$ cat src/rtl/ccip_c0_rd_mux_if.sv
// CCI-P c0 read-channel bundle: per-port requestor side, host Tx/Rx c0 side
// and the demuxed response side, as seen by the read mux.
interface ccip_c0_rd_mux_if #(
  parameter int NUM_PORTS = 4,
  parameter int ADDR_W    = 42,
  parameter int MDATA_W   = 16,
  parameter int DATA_W    = 512
);
  logic [NUM_PORTS-1:0]         req_valid;
  logic [NUM_PORTS*ADDR_W-1:0]  req_addr;
  logic [NUM_PORTS*MDATA_W-1:0] req_mdata;
  logic [NUM_PORTS-1:0]         req_ready;
  logic                         tx_c0_valid;
  logic [ADDR_W-1:0]            tx_c0_addr;
  logic [MDATA_W-1:0]           tx_c0_mdata;
  logic                         tx_c0_almfull;
  logic                         rx_c0_valid;
  logic [MDATA_W-1:0]           rx_c0_mdata;
  logic [DATA_W-1:0]            rx_c0_data;
  logic [NUM_PORTS-1:0]         rsp_valid;
  logic [MDATA_W-1:0]           rsp_mdata;
  logic [DATA_W-1:0]            rsp_data;

  modport slave (
    input  req_valid, req_addr, req_mdata, tx_c0_almfull,
           rx_c0_valid, rx_c0_mdata, rx_c0_data,
    output req_ready, tx_c0_valid, tx_c0_addr, tx_c0_mdata,
           rsp_valid, rsp_mdata, rsp_data
  );

  modport master (
    output req_valid, req_addr, req_mdata, tx_c0_almfull,
           rx_c0_valid, rx_c0_mdata, rx_c0_data,
    input  req_ready, tx_c0_valid, tx_c0_addr, tx_c0_mdata,
           rsp_valid, rsp_mdata, rsp_data
  );
endinterface

$ cat src/rtl/ccip_c0_rd_mux.sv
// N-to-1 CCI-P c0 read mux: round-robin request arbitration with per-port
// credit limits, mdata port tagging and tag-based response routing.
module ccip_c0_rd_mux #(
  parameter int NUM_PORTS       = 4,
  parameter int ADDR_W          = 42,
  parameter int MDATA_W         = 16,
  parameter int DATA_W          = 512,
  parameter int MAX_OUTSTANDING = 64,
  parameter int PORT_ID_W       = $clog2(NUM_PORTS),
  parameter int CNT_W           = $clog2(MAX_OUTSTANDING + 1)
) (
  input  logic                       pClk,
  input  logic                       pReset,
  ccip_c0_rd_mux_if.slave            bus,
  output logic [NUM_PORTS*CNT_W-1:0] outstanding,
  output logic                       idle,
  output logic                       err_unexpected_rsp
);
  localparam int               USER_W  = MDATA_W - PORT_ID_W;
  localparam logic [CNT_W-1:0] MAX_CNT = CNT_W'(MAX_OUTSTANDING);

  logic [ADDR_W-1:0]    addr_arr [NUM_PORTS];
  logic [USER_W-1:0]    user_arr [NUM_PORTS];
  logic [CNT_W-1:0]     cnt_q    [NUM_PORTS];
  logic [CNT_W-1:0]     cnt_d    [NUM_PORTS];
  logic [NUM_PORTS-1:0] eligible, has_credit, rsp_hit, ready_c;
  logic [PORT_ID_W-1:0] prio_q, prio_d, grant_idx, rsp_port;
  logic                 grant_found, accept, rsp_ok, rsp_bad, unused_tag_bits;

  logic                 tx_valid_q;
  logic [ADDR_W-1:0]    tx_addr_q;
  logic [MDATA_W-1:0]   tx_mdata_q;
  logic [NUM_PORTS-1:0] rsp_valid_q;
  logic [MDATA_W-1:0]   rsp_mdata_q;
  logic [DATA_W-1:0]    rsp_data_q;
  logic                 err_q;

  function automatic logic [PORT_ID_W-1:0] wrap_add(input logic [PORT_ID_W-1:0] base,
                                                    input int off);
    int sum;
    sum = int'(base) + off;
    if (sum >= NUM_PORTS) sum = sum - NUM_PORTS;
    return PORT_ID_W'(sum);
  endfunction

  assign rsp_port = bus.rx_c0_mdata[MDATA_W-1 -: PORT_ID_W];

  // NOTE: every always_comb output gets a default before any conditional
  // assignment; a path that leaves one unassigned would infer a latch.
  always_comb begin
    unused_tag_bits = 1'b0;
    idle            = 1'b1;
    for (int i = 0; i < NUM_PORTS; i++) begin
      addr_arr[i]   = bus.req_addr[i*ADDR_W +: ADDR_W];
      user_arr[i]   = bus.req_mdata[i*MDATA_W +: USER_W];
      unused_tag_bits = unused_tag_bits ^ (^bus.req_mdata[i*MDATA_W+USER_W +: PORT_ID_W]);
      eligible[i]   = bus.req_valid[i] && (cnt_q[i] < MAX_CNT);
      has_credit[i] = (cnt_q[i] != '0);
      rsp_hit[i]    = (rsp_port == PORT_ID_W'(i));
      outstanding[i*CNT_W +: CNT_W] = cnt_q[i];
      if (cnt_q[i] != '0) idle = 1'b0;
    end
  end

  // Round-robin search starting at the port after the last grant.
  always_comb begin
    grant_found = 1'b0;
    grant_idx   = '0;
    for (int k = 0; k < NUM_PORTS; k++) begin
      if (!grant_found && eligible[wrap_add(prio_q, k)]) begin
        grant_found = 1'b1;
        grant_idx   = wrap_add(prio_q, k);
      end
    end
    accept  = grant_found && !bus.tx_c0_almfull && !pReset;
    ready_c = '0;
    if (accept) ready_c[grant_idx] = 1'b1;
    prio_d  = accept ? wrap_add(grant_idx, 1) : prio_q;
  end

  // A response is only legal for an existing port with a read in flight.
  assign rsp_ok  = bus.rx_c0_valid && |(rsp_hit & has_credit);
  assign rsp_bad = bus.rx_c0_valid && !rsp_ok;

  always_comb begin
    for (int i = 0; i < NUM_PORTS; i++) begin
      cnt_d[i] = cnt_q[i];
      if (ready_c[i] && !(rsp_ok && rsp_hit[i]))
        cnt_d[i] = cnt_q[i] + CNT_W'(1);
      else if (!ready_c[i] && rsp_ok && rsp_hit[i])
        cnt_d[i] = cnt_q[i] - CNT_W'(1);
    end
  end

  // NOTE: state registers use non-blocking assignments so every flop samples
  // pre-edge values regardless of statement order.
  always_ff @(posedge pClk or posedge pReset) begin
    if (pReset) begin
      prio_q      <= '0;
      tx_valid_q  <= 1'b0;
      tx_addr_q   <= '0;
      tx_mdata_q  <= '0;
      rsp_valid_q <= '0;
      rsp_mdata_q <= '0;
      rsp_data_q  <= '0;
      err_q       <= 1'b0;
      // NOTE: the counter array is a handful of flops, not a RAM, so it is
      // reset like any other register; in-flight state must not survive reset.
      for (int i = 0; i < NUM_PORTS; i++) cnt_q[i] <= '0;
    end else begin
      prio_q      <= prio_d;
      tx_valid_q  <= accept;
      if (accept) begin
        tx_addr_q  <= addr_arr[grant_idx];
        tx_mdata_q <= {grant_idx, user_arr[grant_idx]};
      end
      rsp_valid_q <= rsp_ok ? rsp_hit : '0;
      if (rsp_ok) begin
        rsp_mdata_q <= {{PORT_ID_W{1'b0}}, bus.rx_c0_mdata[USER_W-1:0]};
        rsp_data_q  <= bus.rx_c0_data;
      end
      if (rsp_bad) err_q <= 1'b1;
      for (int i = 0; i < NUM_PORTS; i++) cnt_q[i] <= cnt_d[i];
    end
  end

  assign bus.req_ready       = ready_c;
  assign bus.tx_c0_valid     = tx_valid_q;
  assign bus.tx_c0_addr      = tx_addr_q;
  assign bus.tx_c0_mdata     = tx_mdata_q;
  assign bus.rsp_valid       = rsp_valid_q;
  assign bus.rsp_mdata       = rsp_mdata_q;
  assign bus.rsp_data        = rsp_data_q;
  assign err_unexpected_rsp  = err_q;
endmodule

$ cat src/flat_wrapper.sv
// flat-port wrapper written by rule: the top's interface ports become plain ports
module ccip_c0_rd_mux_flat 
#(
  parameter int NUM_PORTS       = 4,
  parameter int ADDR_W          = 42,
  parameter int MDATA_W         = 16,
  parameter int DATA_W          = 512,
  parameter int MAX_OUTSTANDING = 64,
  parameter int PORT_ID_W       = $clog2(NUM_PORTS),
  parameter int CNT_W           = $clog2(MAX_OUTSTANDING + 1)
)
  (pClk, pReset, outstanding, idle, err_unexpected_rsp, bus_req_valid, bus_req_addr, bus_req_mdata, bus_tx_c0_almfull, bus_rx_c0_valid, bus_rx_c0_mdata, bus_rx_c0_data, bus_req_ready, bus_tx_c0_valid, bus_tx_c0_addr, bus_tx_c0_mdata, bus_rsp_valid, bus_rsp_mdata, bus_rsp_data);
  ccip_c0_rd_mux_if #(.NUM_PORTS(NUM_PORTS), .ADDR_W(ADDR_W), .MDATA_W(MDATA_W), .DATA_W(DATA_W)) bus_i ();
  input  logic pClk;
  input  logic pReset;
  output logic [NUM_PORTS*CNT_W-1:0] outstanding;
  output logic idle;
  output logic err_unexpected_rsp;
  input wire logic [$bits(bus_i.req_valid)-1:0] bus_req_valid;
  input wire logic [$bits(bus_i.req_addr)-1:0] bus_req_addr;
  input wire logic [$bits(bus_i.req_mdata)-1:0] bus_req_mdata;
  input wire logic [$bits(bus_i.tx_c0_almfull)-1:0] bus_tx_c0_almfull;
  input wire logic [$bits(bus_i.rx_c0_valid)-1:0] bus_rx_c0_valid;
  input wire logic [$bits(bus_i.rx_c0_mdata)-1:0] bus_rx_c0_mdata;
  input wire logic [$bits(bus_i.rx_c0_data)-1:0] bus_rx_c0_data;
  output wire logic [$bits(bus_i.req_ready)-1:0] bus_req_ready;
  output wire logic [$bits(bus_i.tx_c0_valid)-1:0] bus_tx_c0_valid;
  output wire logic [$bits(bus_i.tx_c0_addr)-1:0] bus_tx_c0_addr;
  output wire logic [$bits(bus_i.tx_c0_mdata)-1:0] bus_tx_c0_mdata;
  output wire logic [$bits(bus_i.rsp_valid)-1:0] bus_rsp_valid;
  output wire logic [$bits(bus_i.rsp_mdata)-1:0] bus_rsp_mdata;
  output wire logic [$bits(bus_i.rsp_data)-1:0] bus_rsp_data;
  assign bus_i.req_valid = bus_req_valid;
  assign bus_i.req_addr = bus_req_addr;
  assign bus_i.req_mdata = bus_req_mdata;
  assign bus_i.tx_c0_almfull = bus_tx_c0_almfull;
  assign bus_i.rx_c0_valid = bus_rx_c0_valid;
  assign bus_i.rx_c0_mdata = bus_rx_c0_mdata;
  assign bus_i.rx_c0_data = bus_rx_c0_data;
  assign bus_req_ready = bus_i.req_ready;
  assign bus_tx_c0_valid = bus_i.tx_c0_valid;
  assign bus_tx_c0_addr = bus_i.tx_c0_addr;
  assign bus_tx_c0_mdata = bus_i.tx_c0_mdata;
  assign bus_rsp_valid = bus_i.rsp_valid;
  assign bus_rsp_mdata = bus_i.rsp_mdata;
  assign bus_rsp_data = bus_i.rsp_data;
  ccip_c0_rd_mux #(.NUM_PORTS(NUM_PORTS), .ADDR_W(ADDR_W), .MDATA_W(MDATA_W), .DATA_W(DATA_W), .MAX_OUTSTANDING(MAX_OUTSTANDING), .PORT_ID_W(PORT_ID_W), .CNT_W(CNT_W)) u_core (.pClk(pClk), .pReset(pReset), .bus(bus_i), .outstanding(outstanding), .idle(idle), .err_unexpected_rsp(err_unexpected_rsp));
endmodule
$ cat config.mk
export PLATFORM = ihp-sg13g2
export DESIGN_NAME = ccip_c0_rd_mux_flat
export DESIGN_NICKNAME = d
export VERILOG_FILES = /design/src/rtl/ccip_c0_rd_mux_if.sv /design/src/rtl/ccip_c0_rd_mux.sv /design/src/flat_wrapper.sv
export SDC_FILE = /design/constraint.sdc
export NUM_CORES = 2
export LEC_CHECK = 0
export BUFFER_PORTS_ARGS = -buffer_cell sg13g2_buf_1
export CAP_MARGIN = 20
export CORE_AREA = 18 18 461 464
export CTS_CLUSTER_SIZE = 7
export DETAILED_ROUTE_END_ITERATION = 6
export DIE_AREA = 0 0 479 482
export PLACE_DENSITY = 0.56
export SYNTH_ARGS = -nofsm -noshare
export SYNTH_HDL_FRONTEND = slang
export SYNTH_SLANG_ARGS = --single-unit
$ cat constraint.sdc
create_clock -name pClk -period 14.9 [get_ports pClk]
set_input_delay 0.745 -clock pClk [delete_from_list [all_inputs] [get_ports pClk]]
set_output_delay 0.745 -clock pClk [all_outputs]
set_load 0.03 [all_outputs]
# == Word-level counts from Yosys, hierarchy flattened ==
# Index checks and enable logic that the tools add are counted.
# totals
regBits,620
inputBits,768
output_inout_bits,625
wordCells,145
# op_classes
addsub,17
magnitude_cmp,16
eq_ne,3
mux,43
bitwise,2
n_reduce_logical,52
# ops
cell,count
$bmux W42 S2,1
$mux W42,2
$mux W7,8
$add A7 B1 Y7 const B,4
$bmux W14 S2,1
$logic_and A1 B1 Y1,28
$lt A7 B7 Y1 const B,4
$mux W14,2
$reduce_bool A7 Y1,4
$sub A7 B1 Y7 const B,4
$mux W2,9
$ge A3 B3 Y1 const B,5
$lt A2 B3 Y1 const B,5
$logic_not A1 Y1,14
$mux W1,13
$sub A2 B1 Y2 const B,5
$bmux W1 S2,4
$mux W4,2
$reduce_bool A2 Y1,4
$add A2 B1 Y3 const B,2
$add A2 B2 Y3 const B,2
$and A4 B4 Y4,1
$eq A2 B2 Y1 const B,2
$reduce_or A4 Y1,1
6 further kinds,6

# == Longest topological paths before layout ==
# logic_depth
word_depth,24
depth_mapped,11
ltp_nobuf,7

# == Worst setup path after synthesis ==
# Ideal clock, no wire load.
# synth_timing
path_kind,input-to-output
start,input bus_req_valid[1]
end,output bus_req_ready[1]
arrival_time_ns,1.565
slack_ns,12.590
stages,8
path_buffers,3
cell_sequence,nor2b_1 buf_2 a21o_1 and3_2 buf_4 nand3_1 buf_2 inv_1
# synth_via
elab_chain_len,18
elab_cells_between_ends,31
# synth_lines
element,line_no,text
from (decl),flat_wrapper.sv:19,input wire logic [$bits(bus_i.req_valid)-1:0] bus_req_valid;
$logic_and A1 B1 Y1 *,ccip_c0_rd_mux.sv:57,eligible[i] = bus.req_valid[i] && (cnt_q[i] < MAX_CNT);
$bmux W1 S2,ccip_c0_rd_mux.sv:70,"if (!grant_found && eligible[wrap_add(prio_q, k)]) begin"
$mux W1 (not written as such),ccip_c0_rd_mux.sv:70,
$mux W1,ccip_c0_rd_mux.sv:70,
$logic_not A1 Y1,ccip_c0_rd_mux.sv:70,
$logic_and A1 B1 Y1,ccip_c0_rd_mux.sv:70,
$mux W1,ccip_c0_rd_mux.sv:70,
$logic_not A1 Y1,ccip_c0_rd_mux.sv:70,
[2 not listed],--,
$logic_not A1 Y1,ccip_c0_rd_mux.sv:70,
$logic_and A1 B1 Y1,ccip_c0_rd_mux.sv:70,
$mux W2,ccip_c0_rd_mux.sv:70,
$lt A2 B3 Y1 (not written as such) / $ge A2 B1 Y1 (equally long branches),ccip_c0_rd_mux.sv:77,if (accept) ready_c[grant_idx] = 1'b1;
$logic_and A1 B1 Y1 (not written as such),ccip_c0_rd_mux.sv:77,
$mux W1 (not written as such),ccip_c0_rd_mux.sv:77,
$demux W1 S2,ccip_c0_rd_mux.sv:77,
$mux W4 *,ccip_c0_rd_mux.sv:77,
to (decl),flat_wrapper.sv:26,output wire logic [$bits(bus_i.req_ready)-1:0] bus_req_ready;
# Every way passes the cells marked *; elsewhere a longest branch is shown, timed or not. The select of a mux whose other input is x is not followed.

# == Worst setup path in the final report ==
# layout_timing
start,"register u_core.cnt_q, in the netlist u_core.outstanding[8]"
end,"register u_core.rsp_data_q[82], in the netlist u_core.bus.rsp_data[82]"
# layout_via
elab_chain_len,4
# layout_lines
element,line_no,text
from (decl),ccip_c0_rd_mux.sv:24,logic [CNT_W-1:0] cnt_q [NUM_PORTS];
$reduce_bool A7 Y1,ccip_c0_rd_mux.sv:58,has_credit[i] = (cnt_q[i] != '0);
$and A4 B4 Y4,ccip_c0_rd_mux.sv:82,assign rsp_ok = bus.rx_c0_valid && |(rsp_hit & has_credit);
$reduce_or A4 Y1,ccip_c0_rd_mux.sv:82,
$logic_and A1 B1 Y1,ccip_c0_rd_mux.sv:82,
to (signal assigned),ccip_c0_rd_mux.sv:120,rsp_data_q <= bus.rx_c0_data;
to (decl),ccip_c0_rd_mux.sv:35,logic [DATA_W-1:0] rsp_data_q;
# Every way passes these cells.
# A chain may end at the register's enable or synchronous reset.

==> flow_summary.ini <==
[global_routing]
globalRoute.totalOverflow = 0
grt_use_total_pct = 8.921
antenna_found_initial = 5
grt_pass1_wl_um = 217300
first_global_vias = 22289
grt_max_degree = 17

[placement]
pre_cts_ws_ns = 11.44
post_dp_cell_area_mm2 = 0.05708
dp_hpwl_um = 144900
portBuffers = 1382
place.gp.congestion = 0.6880

[clocking]
clk_path_buf_depth = 3
postCtsSetupBuffers = 0
clock_latency_ns = 0.36
tritoncts = built
cts_hold_buf = 0
clock_sinks = 620
cts_root_buffer = buf_16
cts.reportedPaths.clkPinSlew_ns = 0.02
cts_max_level = 4
ctsResizeCount = 0
cts_made_buffers = 106

[setup_path]
r2r_cells = 11
cp_max_fo = 8
endpoint_kind = flip-flop
reg2reg_to = u_core.bus.rsp_data[82]$_DFFE_PP0P_
r2r_slack_ns = 11.80
cp-start-kind = flip-flop
worstPathRequired_ns = 15.13
timing.rr.start = u_core.outstanding[8]$_DFFE_PP0P_
arrival_ns = 3.34
crit_start = u_core.outstanding[8]$_DFFE_PP0P_
critical_path_class = flip-flop to flip-flop
endpoint = u_core.bus.rsp_data[82]$_DFFE_PP0P_

[power_and_ir_drop]
power_density_mw_per_mm2 = 94.22
power_mw = 5.863
ir_drop_uv = 1411
leakage_nw = 8761

[routing]
drcViolationCount = 0
routedWlPerCell_um = 49.58
routed_wl_um = 166700
vias_per_cell = 5.997
vias = 20156
firstDrtPassIters = 5
drt_iter0_markers = 1139
ant_nets = 0

[timing]
worst_slack_ns = 11.80
hold_violations = 0
fin_tns_setup_ns = 0
finClkSkew_ns = 0.01303
maxSlewViolCount = 0
slew_headroom_pct = 77.09
finalCritPeriodShare_pct = 20.82
drv_fanout = 1
whs_ns = 0.2803
period_needed_ns = 3.103
worstMarginPinSlew_ns = 0.5745
fmax_mhz = 322.3
setup_viol = 0
rsz0062_at_grt = no

[logic_synthesis]
synthTopCellsByCount = dfrbpq_1, mux2_1, inv_1
ys_ff_latch = 620
synth_most_common_cell = dfrbpq_1
netlist.area_leader.share_pct = 62.23
synthesis.instances = 1769
yosysWarningCount = 1
synth_ff_type = dfrbpq_1
ys_seq_area_share_pct = 62.23
syn_area_mm2 = 0.04881
synth_largest_area_cell = dfrbpq_1
yosysUniqueCellTypes = 35
synthTopCellsByArea = dfrbpq_1, mux2_1, buf_16
synth.avg_cell_area_um2 = 27.59

[cells_and_area]
nNetsFinal = 4123
diodes = 0
final_area_mm2 = 0.06223
drive_gt1_share_pct = 3.630
area_growth_pct = 27.50

[floorplan]
core_mm2 = 0.1957
num_rows = 117
fp.dieH_um = 482
die_x_um = 479
io_pins = 1393
die_area_mm2 = 0.2309
tap_cells = 0
start_util_pct = 24.94

[status]
status = complete, but fails checks
violations = max-fanout violations

[min_path]
hold_class = flip-flop to flip-flop

[flow_run]
maxCapViolCount = 0
[kinds of logic (layout without fill, tap and decap cells)]
group | count (synthesis) | in the layout | share of synthesized area, %
AOI/OAI and AO/OA | 164 | 164 | 3.620
xor gates and xnor gates | 26 | 26 | 0.7733
and+or+nand+nor | 129 | 129 | 2.443
other | 1 | 2 | 0.01487
buffers and inverters | 211 | 1802 | 7.900
muxes | 618 | 618 | 23.02
DFF | 620 | 620 | 62.23
[layout make-up]
cell class	instances	area, µm²
Inverter	73	401.0
Timing Repair Buffer	1615	11720
Clock buffer	114	5149
Fill cell	12569	133500
Sequential cell	620	30370
Tie cell	2	14.52
Multi-Input combinational cell	937	14570
[critical path: stages (launching register included)]
cell	delay, ns
dfrbpq_1	0.23
nor4_1	0.36
nand2_1	0.24
mux4_1	0.25
nand2_2	0.13
buf_1	0.29
buf_1	0.30
buf_1	0.26
buf_1	0.27
buf_1	0.21
buf_1	0.25
mux2_1	0.21
[how the worst min path moves through the flow]
stage	start	end	slack [ns]	cells after the start
global placement	u_core.err_unexpected_rsp$_DFFE_PP0P_	u_core.err_unexpected_rsp$_DFFE_PP0P_	0.28	1
finish	u_core.err_unexpected_rsp$_DFFE_PP0P_	u_core.err_unexpected_rsp$_DFFE_PP0P_	0.28	1
global route	u_core.err_unexpected_rsp$_DFFE_PP0P_	u_core.err_unexpected_rsp$_DFFE_PP0P_	0.30	1
detailed placement	u_core.err_unexpected_rsp$_DFFE_PP0P_	u_core.err_unexpected_rsp$_DFFE_PP0P_	0.28	1
floorplan	u_core.err_unexpected_rsp$_DFFE_PP0P_	u_core.err_unexpected_rsp$_DFFE_PP0P_	0.36	1
CTS	u_core.err_unexpected_rsp$_DFFE_PP0P_	u_core.err_unexpected_rsp$_DFFE_PP0P_	0.29	1
[cells in the final DEF (no fill, tap or decap), types with 8 or more instances in the layout]
cell type and instances:
inv_1 71, and2_1 8, o21ai_1 48, nand2b_1 12
nand2_1 37, nor3_1 13, buf_1 1615, buf_16 113
a221oi_1 27, mux2_1 617, a22oi_1 66, xnor2_1 21
a21oi_1 19, dfrbpq_1 620, nor2_1 16
[where the power goes]
group | internal [mW] | switching [mW]
sequential | 2.75 | 0.171
combinational | 0.465 | 0.832
clock | 1.10 | 0.535
total | 4.32 | 1.54
[routing by layer]
layer / track usage (%) / up-vias / wire length, µm
Metal1: - / 9931 / -
Metal2: 20.47 / 9955 / 84660
Metal3: 15.55 / 258 / 79850
Metal4: 0.1048 / 12 / 2057
Metal5: 0 / - / 82
[stage by stage]
| stage | util [%] | cells |
|---|---|---|
| floorplan | - | 1770 |
| global placement | 29.16 | 3247 |
| detailed placement | 29.16 | 3247 |
| CTS | 31.79 | 3361 |
| global route | 31.79 | 3361 |
| finish | 31.79 | 3361 |
[flip-flops by register name, indices dropped and copies added (netlist names)]
name,flops
u_core.bus.rsp_data,512
u_core.bus.tx_c0_addr,42
u_core.outstanding,28
u_core.bus.tx_c0_mdata,16
u_core.bus.rsp_mdata,14
u_core.bus.rsp_valid,4
u_core.prio_q,2
u_core.bus.tx_c0_valid,1
u_core.err_unexpected_rsp,1
Power figures use the tool's default switching activity.
